==> src/rtl/clock_domain_export.sv <==
`default_nettype none
// ============================================================================
// Module      : clock_domain_export
// Description : Source end of a toggle req/ack clock-domain crossing.
//               Words pushed by local logic are queued in a small FIFO and
//               sent one at a time to a receiver in another clock domain.
//               For each word, handshake_data is loaded first, handshake_req
//               toggles one cycle later, and the word is complete once the
//               synchronised acknowledge matches handshake_req again.
// Options     : CLOCK_DOMAIN_EXPORT_OVERFLOW_EN adds a sticky overflow output
//               that is set when a push is refused because the FIFO is full.
// Revision    : 1.0 - initial release
// ============================================================================
module clock_domain_export #(
    parameter int SIZE  = 8,   // width of each transferred word
    parameter int DEPTH = 4    // FIFO entries, power of two, >= 2
) (
    input  logic            clk,
    input  logic            rst_n,
    input  logic [SIZE-1:0] data,
    input  logic            stb,
    output logic            ready,
    output logic            busy,
    output logic [SIZE-1:0] handshake_data,
    output logic            handshake_req,
    input  logic            handshake_ack
`ifdef CLOCK_DOMAIN_EXPORT_OVERFLOW_EN
    ,
    output logic            overflow
`endif
);

    // ------------------------------------------------------------------
    // Derived sizes
    // ------------------------------------------------------------------
    // Pointers carry one extra bit so that full and empty can be told
    // apart when the index bits are equal.
    localparam int AW = $clog2(DEPTH);
    localparam int PW = AW + 1;

    // ------------------------------------------------------------------
    // Transfer state machine encoding
    // ------------------------------------------------------------------
    typedef enum logic [1:0] {
        ST_IDLE  = 2'd0,   // waiting for a queued word and a settled link
        ST_SETUP = 2'd1,   // data loaded, req toggles on the next edge
        ST_WAIT  = 2'd2    // req toggled, waiting for the matching ack
    } state_t;

    state_t          r_state;
    state_t          w_state_next;

    // ------------------------------------------------------------------
    // Registers and wires
    // ------------------------------------------------------------------
    logic            r_ack_meta;      // first synchroniser stage
    logic            r_ack_s;         // synchronised acknowledge
    logic [SIZE-1:0] r_mem [DEPTH];   // FIFO storage
    logic [PW-1:0]   r_wr_ptr;
    logic [PW-1:0]   r_rd_ptr;
    logic [SIZE-1:0] r_data;          // word presented to the receiver
    logic            r_req;           // toggle request line

    logic            w_full;
    logic            w_empty;
    logic            w_push;          // accepted write this cycle
    logic            w_load;          // FSM pops the head into r_data
    logic            w_toggle;        // FSM flips the request line
    logic            w_link_idle;     // receiver has caught up with r_req
    logic [SIZE-1:0] w_head;

    // ------------------------------------------------------------------
    // FIFO status, all derived from registers only
    // ------------------------------------------------------------------
    assign w_empty = (r_wr_ptr == r_rd_ptr);
    assign w_full  = (r_wr_ptr[PW-1] != r_rd_ptr[PW-1]) &&
                     (r_wr_ptr[AW-1:0] == r_rd_ptr[AW-1:0]);

    // A push that coincides with a pop is still judged against the
    // pre-pop occupancy, so a full FIFO refuses it.
    assign w_push  = stb && !w_full;
    assign w_head  = r_mem[r_rd_ptr[AW-1:0]];

    // The receiver has consumed the last toggle once its synchronised
    // acknowledge equals the current request level.
    assign w_link_idle = (r_ack_s == r_req);

    // ------------------------------------------------------------------
    // Outputs
    // ------------------------------------------------------------------
    assign ready          = !w_full;
    assign busy           = !w_empty || (r_state != ST_IDLE);
    assign handshake_data = r_data;
    assign handshake_req  = r_req;

    // Two-flop synchroniser bringing the foreign-domain acknowledge in.
    always_ff @(posedge clk or negedge rst_n) begin
        if (!rst_n) begin
            r_ack_meta <= 1'b0;
            r_ack_s    <= 1'b0;
        end else begin
            r_ack_meta <= handshake_ack;
            r_ack_s    <= r_ack_meta;
        end
    end

    // FIFO storage write; contents need no reset since the pointers gate reads.
    always_ff @(posedge clk) begin
        if (w_push) begin
            r_mem[r_wr_ptr[AW-1:0]] <= data;
        end
    end

    // FIFO pointers; wrap happens by natural overflow of the extra bit.
    always_ff @(posedge clk or negedge rst_n) begin
        if (!rst_n) begin
            r_wr_ptr <= '0;
            r_rd_ptr <= '0;
        end else begin
            if (w_push) begin
                r_wr_ptr <= r_wr_ptr + PW'(1);
            end
            if (w_load) begin
                r_rd_ptr <= r_rd_ptr + PW'(1);
            end
        end
    end

    // State register for the transfer sequencer.
    always_ff @(posedge clk or negedge rst_n) begin
        if (!rst_n) begin
            r_state <= ST_IDLE;
        end else begin
            r_state <= w_state_next;
        end
    end

    // Next-state and control decode for the transfer sequencer.
    always_comb begin
        w_state_next = r_state;
        w_load       = 1'b0;
        w_toggle     = 1'b0;
        case (r_state)
            ST_IDLE: begin
                // Only start a new word once the previous toggle has been
                // acknowledged; after reset both levels are zero.
                if (!w_empty && w_link_idle) begin
                    w_load       = 1'b1;
                    w_state_next = ST_SETUP;
                end
            end
            ST_SETUP: begin
                // Data was registered last edge, so it is already stable
                // at the receiver before the request edge arrives.
                w_toggle     = 1'b1;
                w_state_next = ST_WAIT;
            end
            ST_WAIT: begin
                if (w_link_idle) begin
                    w_state_next = ST_IDLE;
                end
            end
            default: begin
                w_state_next = ST_IDLE;
            end
        endcase
    end

    // Data and request lines presented to the receiver domain.
    always_ff @(posedge clk or negedge rst_n) begin
        if (!rst_n) begin
            r_data <= '0;
            r_req  <= 1'b0;
        end else begin
            if (w_load) begin
                r_data <= w_head;
            end
            if (w_toggle) begin
                r_req <= ~r_req;
            end
        end
    end

`ifdef CLOCK_DOMAIN_EXPORT_OVERFLOW_EN
    logic r_overflow;

    // Sticky record of any refused push; only reset clears it.
    always_ff @(posedge clk or negedge rst_n) begin
        if (!rst_n) begin
            r_overflow <= 1'b0;
        end else if (stb && w_full) begin
            r_overflow <= 1'b1;
        end
    end

    assign overflow = r_overflow;
`endif

endmodule
`default_nettype wire

==> config.mk <==
export PLATFORM = ihp-sg13g2
export DESIGN_NAME = clock_domain_export
export DESIGN_NICKNAME = d
export VERILOG_FILES = /design/src/rtl/clock_domain_export.sv
export SDC_FILE = /design/constraint.sdc
export NUM_CORES = 1
export LEC_CHECK = 0
export BUFFER_PORTS_ARGS = -buffer_cell sg13g2_buf_2
export CAP_MARGIN = 30
export CORE_MARGIN = 25
export CORE_UTILIZATION = 45
export DETAILED_ROUTE_END_ITERATION = 10
export PLACE_DENSITY = 0.75
export RECOVER_POWER = 100
export SLEW_MARGIN = 20
export SYNTH_ARGS = -nofsm -noshare
export SYNTH_HDL_FRONTEND = slang
export SYNTH_SLANG_ARGS = --single-unit
==> constraint.sdc <==
create_clock -name clk -period 2.2 [get_ports clk]
set_input_delay 0.44 -clock clk [delete_from_list [all_inputs] [get_ports clk]]
set_output_delay 0.44 -clock clk [all_outputs]
set_load 0.02 [all_outputs]
==> impl_metrics.env, run 1 <==
export IMPL_synth_cell_area_um2=4030
export IMPL_post_dp_cell_area_um2=4350
export IMPL_vdd_drop_max_uv=5470
export IMPL_grt_pass1_wl_mm=9.66
export IMPL_wl_mm=6.11
export IMPL_cts_setup_buffers=0
export IMPL_period_minus_slack_ns=1.80
export IMPL_cts_tree="done"
export IMPL_fmax_mhz=555
export IMPL_dr_total_vias=1211
export IMPL_synth_cells=141
export IMPL_start_util=0.472
export IMPL_clock_sinks=51
export IMPL_hold_class="flip-flop to flip-flop"
export IMPL_p_leak_uw=0.275
export IMPL_r2r_end="r_mem[0][6]"
export IMPL_worst_slack_ns=0.397
export IMPL_clockRootBuffer="buf_4"
export IMPL_path_max_fanout=8
export IMPL_worstHoldEndpoint="r_ack_s"
export IMPL_crit_required_ns=2.31
export IMPL_grt_max_degree=9
export IMPL_path_cells="xnor2_1, nand3b_1, nand4_1, mux2_1"
export IMPL_slowest_delay_ns=0.71
export IMPL_rsz0062_at_grt="no"
export IMPL_grt_usage=0.0421
export IMPL_seq_area_frac_synth=0.620
export IMPL_final_setup_viol_count=0
export IMPL_first_global_vias=1423
export IMPL_syn_avg_cell_area_um2=28.6
export IMPL_maxCapViolCount=0
export IMPL_finClkSkew_ns=0.00340
export IMPL_dieArea_um2=20900
export IMPL_fin_area_um2=4490
export IMPL_hp_start="r_ack_meta"
export IMPL_status="complete, no violations"
export IMPL_cp_end_kind="flip-flop"
export IMPL_ctsHoldBuffers=0
export IMPL_n_antenna_cell=0
export IMPL_drive_gt1_frac=0.0927
export IMPL_drv_fanout=0
export IMPL_drt_pass1_iterations=4
export IMPL_critical_path_top_delay_family="simple AND/OR/NAND/NOR gates"
export IMPL_die_y_um=145
export IMPL_path_buf_inv=0
export IMPL_nNetsFinal=214
export IMPL_path_clk_slew_ns=0.05
export IMPL_worstSkewPairLatency_ns=0.23
export IMPL_slowest_stage="nand4_1"
export IMPL_pre_cts_ws_ns=0.452
export IMPL_synthDistinctLibCells=21
export IMPL_dp_hpwl_mm=4.55
export IMPL_tns_ns=0
export IMPL_gp_congestion=0.477
export IMPL_cts_path_max_buffers=2
export IMPL_reg2reg_depth=4
export IMPL_fin_cells=205
export IMPL_cts_buffers=9
export IMPL_max_slew_margin=0.671
export IMPL_antenna_found_initial=0
export IMPL_finalHoldViolations=0
export IMPL_dp_cells=191
export IMPL_drt_iter0_markers=40
export IMPL_fp_row_count=24
export IMPL_worstHoldPathCells=0
export IMPL_yosysWarningCount=1
export IMPL_rr_startpoint="r_rd_ptr[0]"
export IMPL_taps=0
export IMPL_grt_busiest_layer="Metal2"
export IMPL_worstPathArrival_ns=1.91
export IMPL_avgViaCountPerCell=5.91
export IMPL_fp_coreArea_um2=8530
export IMPL_drt_wirelength_per_cell_um=29.8
export IMPL_use_metal2=0.0969
export IMPL_report_final_slew_viol_count=0
export IMPL_numPortBuffers=22
export IMPL_die_x_um=145
export IMPL_cts_htree_levels=3
export IMPL_route_detailed_drc=0
export IMPL_overflow=0
export IMPL_fin_crit_sh=0.819
export IMPL_syn_to_final_growth_pct=11.4
export IMPL_power_per_cell_area_nw_per_um2=773
export IMPL_grt_use_metal4=0.000214
export IMPL_r2r_slack_ns=0.40
export IMPL_synth_seq_cells=51
export IMPL_num_io_pins=23
export IMPL_worst_slew_pin_slew_ns=0.824
export IMPL_use_metal3=0.0737
export IMPL_path_class="flip-flop to flip-flop"
export IMPL_post_cts_resized=0
export IMPL_crit_path_start_kind="flip-flop"
export IMPL_postRouteAntennaNets=0
cells in the mapped netlist:
master,n,share of area
nand4_1,2,0.0054
and3_2,1,0.0032
xnor2_1,7,0.025
o21ai_1,1,0.0023
nand2b_1,2,0.0045
nor3_1,2,0.0045
mux4_1,8,0.076
tiehi,1,0.0018
mux2_1,40,0.18
nand3b_1,1,0.0032
buf_4,4,0.014
xor2_1,4,0.014
and4_1,2,0.0072
inv_1,3,0.0041
dfrbpq_1,51,0.62
buf_2,1,0.0023
buf_8,3,0.018
nor2_1,2,0.0036
nand3_1,1,0.0023
nand2_1,4,0.0072
buf_1,1,0.0018
worst max-delay path by stage:
| stage | start | endpoint | slack, ns | cells after the start |
|---|---|---|---|---|
| floorplan | r_rd_ptr[0] | busy | 1.13 | 4 |
| global placement | r_rd_ptr[0] | r_mem[0][5] | 0.54 | 4 |
| detailed placement | r_rd_ptr[0] | r_mem[0][5] | 0.45 | 4 |
| CTS | r_rd_ptr[0] | r_mem[0][5] | 0.41 | 4 |
| global route | r_rd_ptr[0] | r_mem[0][3] | 0.26 | 4 |
| finish | r_rd_ptr[0] | r_mem[0][6] | 0.40 | 4 |
through the flow:
stage | hold slack, ns | power (uW) | utilization
2_1_floorplan | 0.184 | 2950 | -
3_3_place_gp | 0.188 | 3120 | 0.510
3_5_place_dp | 0.190 | 3170 | 0.510
4_1_cts | 0.205 | 3530 | 0.529
5_1_grt | 0.205 | 3650 | 0.526
6_report | 0.203 | 3470 | 0.526
registers in the layout (all words and copies together) (netlist names):
signal,cells
r_mem,32
handshake_data,8
r_rd_ptr,3
r_wr_ptr,3
r_state,2
handshake_req,1
r_ack_meta,1
r_ack_s,1
routing by layer:
layer / up-vias / wire length, um
Metal5: - / 0
Metal4: 0 / 91
Metal3: 9 / 2890
Metal1: 649 / -
Metal2: 553 / 3140
cells in the final DEF, fill, tap and decap left out:
cell      synthesis  routed
buf_1             1      18
and4_1            2       2
inv_1             3       8
nand2b_1          2       2
nand3_1           1       1
xor2_1            4       4
nor2_1            2       2
mux2_1           40      40
nand2_1           4       4
xnor2_1           7       7
tiehi             1      32
buf_4             4       9
nand3b_1          1       1
mux4_1            8       8
o21ai_1           1       1
and3_1            0       1
buf_2             1      10
nor3_1            2       2
nand4_1           2       2
dfrbpq_1         51      51
area by class of cell:
cell class | instances | area [um^2]
Inverter | 3 | 16.3
Timing Repair Buffer | 28 | 221
Clock inverter | 5 | 27.2
Sequential cell | 51 | 2500
Tie cell | 32 | 232
Fill cell | 473 | 4040
Multi-Input combinational cell | 77 | 1360
Clock buffer | 9 | 131
cell families after synthesis:
kind of cell,after synthesis,share of synthesized area
buffers and inverters,12,0.0401
other,1,0.00180
xor gates and xnor gates,11,0.0396
AOI/OAI and AO/OA,1,0.00225
DFF,51,0.620
muxes,48,0.256
and+or+nand+nor,17,0.0410
where the power goes:
group	internal, uW	total (uW)	switching, uW
registers	1890	2090	201
clock network	158	355	197
logic	619	1030	406
total	2670	3470	805
Note: power is estimated with default switching activity, not from simulation.
==> run 2, diff against run 1 <==
--- a/config.mk
+++ b/config.mk
@@ -5,12 +5,13 @@
 export SDC_FILE = /design/constraint.sdc
 export NUM_CORES = 1
 export LEC_CHECK = 0
+export ABC_AREA = 1
 export BUFFER_PORTS_ARGS = -buffer_cell sg13g2_buf_2
 export CAP_MARGIN = 30
 export CORE_MARGIN = 25
 export CORE_UTILIZATION = 45
 export DETAILED_ROUTE_END_ITERATION = 10
-export PLACE_DENSITY = 0.75
+export PLACE_DENSITY = 0.74
 export RECOVER_POWER = 100
 export SLEW_MARGIN = 20
 export SYNTH_ARGS = -nofsm -noshare
==> constraint.sdc (replaced) <==
create_clock -name clk -period 1.8 [get_ports clk]
set_input_delay 0.36 -clock clk [delete_from_list [all_inputs] [get_ports clk]]
set_output_delay 0.36 -clock clk [all_outputs]
set_load 0.02 [all_outputs]
==> run 2 against run 1 <==
Compared with the run above:
- setup slack lost 0.14 ns
- final area up 12%
- clock-buffer cell count unchanged
- non-clock buffer count rose by 16
- register-to-register slack is essentially flat
- hold slack got worse by 0.0041 ns
- core utilization grew 1.2 points
- wire length grew 32%
- power increased by 22%
- synthesized cell count grew 96%
- cell count up 70%
==> impl_metrics.env, run 2 <==
export IMPL_cts_htree_levels=3
export IMPL_overflow=0
export IMPL_dr_total_vias=2004
export IMPL_period_minus_slack_ns=1.54
export IMPL_drt_wirelength_per_cell_um=23.2
export IMPL_max_slew_margin=0.838
export IMPL_p_leak_uw=0.287
export IMPL_synth_flop_cell="dfrbpq_1"
export IMPL_drt_iter0_markers=128
export IMPL_taps=0
export IMPL_grt_max_degree=9
export IMPL_fp_coreArea_um2=9340
export IMPL_synthDistinctLibCells=20
export IMPL_tns_ns=0
export IMPL_synth_seq_cells=51
export IMPL_fp_row_count=25
export IMPL_finClkSkew_ns=0.00807
export IMPL_hold_worst_slack_ns=0.199
export IMPL_syn_to_final_growth_pct=12.5
export IMPL_drive_gt1_frac=0.0603
export IMPL_avgViaCountPerCell=5.76
export IMPL_rsz0062_at_grt="no"
export IMPL_cts_buffers=9
export IMPL_cp_end_kind="primary output"
export IMPL_hold_class="flip-flop to flip-flop"
export IMPL_crit_required_ns=1.44
export IMPL_rr_startpoint="r_rd_ptr[0]"
export IMPL_worstSetupStartpoint="r_rd_ptr[0]"
export IMPL_worst_slew_pin_slew_ns=0.406
export IMPL_post_cts_resized=0
export IMPL_cts_tree="done"
export IMPL_highest_layer="Metal4"
export IMPL_worstPathArrival_ns=1.18
export IMPL_nNetsFinal=357
export IMPL_report_final_slew_viol_count=0
export IMPL_path_clk_slew_ns=0.05
export IMPL_multiInputGateArea_um2=1770
export IMPL_status="complete, no violations"
export IMPL_numPortBuffers=22
export IMPL_drt_pass1_iterations=4
export IMPL_n_antenna_cell=0
export IMPL_ctsHoldBuffers=0
export IMPL_drt_metal2_wl_mm=3.99
export IMPL_synth_cell_area_um2=4470
export IMPL_final_seq_area_um2=2500
export IMPL_num_io_pins=23
export IMPL_dieArea_um2=22400
export IMPL_layout_commonest_cell="nand2_1"
export IMPL_hp_start="r_ack_meta"
export IMPL_wl_metal4_um=436
export IMPL_clockRootBuffer="buf_4"
export IMPL_dp_hpwl_mm=6.03
export IMPL_synth_largest_area_cell="dfrbpq_1"
export IMPL_start_util=0.479
export IMPL_wl_mm=8.07
export IMPL_die_y_um=150
export IMPL_postRouteAntennaNets=0
export IMPL_clock_sinks=51
export IMPL_antenna_found_initial=0
export IMPL_yosysMostFrequentCell="nand2_1"
export IMPL_route_detailed_drc=0
export IMPL_path_class="flip-flop to primary output"
export IMPL_synth_top_area_frac=0.559
export IMPL_first_global_vias=2017
export IMPL_final_setup_viol_count=0
export IMPL_route_metal3_wl_mm=3.65
export IMPL_grt_usage=0.0514
export IMPL_crit_path_start_kind="flip-flop"
export IMPL_maxCapViolCount=0
export IMPL_grt_pass1_wl_mm=12.6
export IMPL_fillCellCount=537
export IMPL_yosysWarningCount=1
export IMPL_worstSkewPairLatency_ns=0.24
export IMPL_largest_register_ffs=32
export IMPL_drv_fanout=0
export IMPL_power_per_cell_area_nw_per_um2=841
export IMPL_synth_cells=277
export IMPL_cts_setup_buffers=0
export IMPL_syn_avg_cell_area_um2=16.1
export IMPL_fin_crit_sh=0.857
export IMPL_final_cell_mix="nand2_1, dfrbpq_1, buf_1"
export IMPL_vdd_drop_max_uv=8020
export IMPL_seq_area_frac_synth=0.559
export IMPL_gp_congestion=0.497
export IMPL_cts_path_max_buffers=2
export IMPL_synth_area_top_cells="dfrbpq_1, nand2_1, nand4_1"
export IMPL_path_max_fanout=7
export IMPL_die_x_um=150
export IMPL_finalHoldViolations=0
export IMPL_ys_top_cells_by_count="nand2_1, dfrbpq_1, nand4_1, nand3_1, nand2b_1"
export IMPL_fmax_mhz=648
-- run 2: changes by cell type after synthesis, sizes merged, moves of 4 or more --
cell,previous run,this run
inv,3,7
buf,9,18
nand2,4,100
mux2,40,0
nand3,1,24
mux4,8,0
a22oi,0,8
nand4,2,32
nand2b,2,16
-- run 2: worst paths after layout --
path | cells after the start | slack [ns] | end
max in group asynchronous | 2 | 1.04 | r_wr_ptr[1]
setup reg to reg | 7 | 0.41 | r_mem[0][1]
hold reg to reg | 0 | 0.20 | r_ack_s
hold / removal | 0 | 0.20 | r_ack_s
min in group asynchronous | 1 | 0.47 | r_rd_ptr[0]
setup / recovery | 4 | 0.26 | busy
-- run 2: cells by family after synthesis --
logic type | after synthesis | synth area share
flip-flops | 51 | 0.559
buffers and inverters | 25 | 0.0434
XOR/XNOR | 10 | 0.0325
other | 1 | 0.00162
AND/OR/NAND/NOR | 180 | 0.340
AO/OA/AOI/OAI | 10 | 0.0235
-- run 2: stage by stage --
stage	std cells	util	instance area [um^2]	total power (uW)	worst slack [ns]
finish	348	0.539	5030	4230	0.257
global placement	334	0.524	4900	3800	0.525
detailed placement	334	0.524	4900	3840	0.435
floorplan	308	-	4700	3420	0.599
CTS	348	0.541	5060	4280	0.260
global route	348	0.539	5030	4510	0.157
-- run 2: metal layers --
metal / vias up / track usage
Metal5: - / 0
Metal4: 0 / 0.00395
Metal3: 73 / 0.0807
Metal2: 855 / 0.127
Metal1: 1076 / -
-- run 2: power by group --
part,switching [uW],internal [uW]
combinational,862,512
sequential,195,2230
clock,244,193
-- run 2: worst max-delay path, cell delays in order, from the launching register on --
cell,delay [ns]
dfrbpq_1,0.28
xnor2_1,0.14
nand3b_1,0.25
nand3b_1,0.15
buf_1,0.12
-- run 2: area by class of cell --
class	count	area share
Sequential cell	51	0.496
Multi-Input combinational cell	200	0.351
Timing Repair Buffer	44	0.0671
Tie cell	32	0.0461
Clock buffer	9	0.0260
Inverter	7	0.00757
Clock inverter	5	0.00541
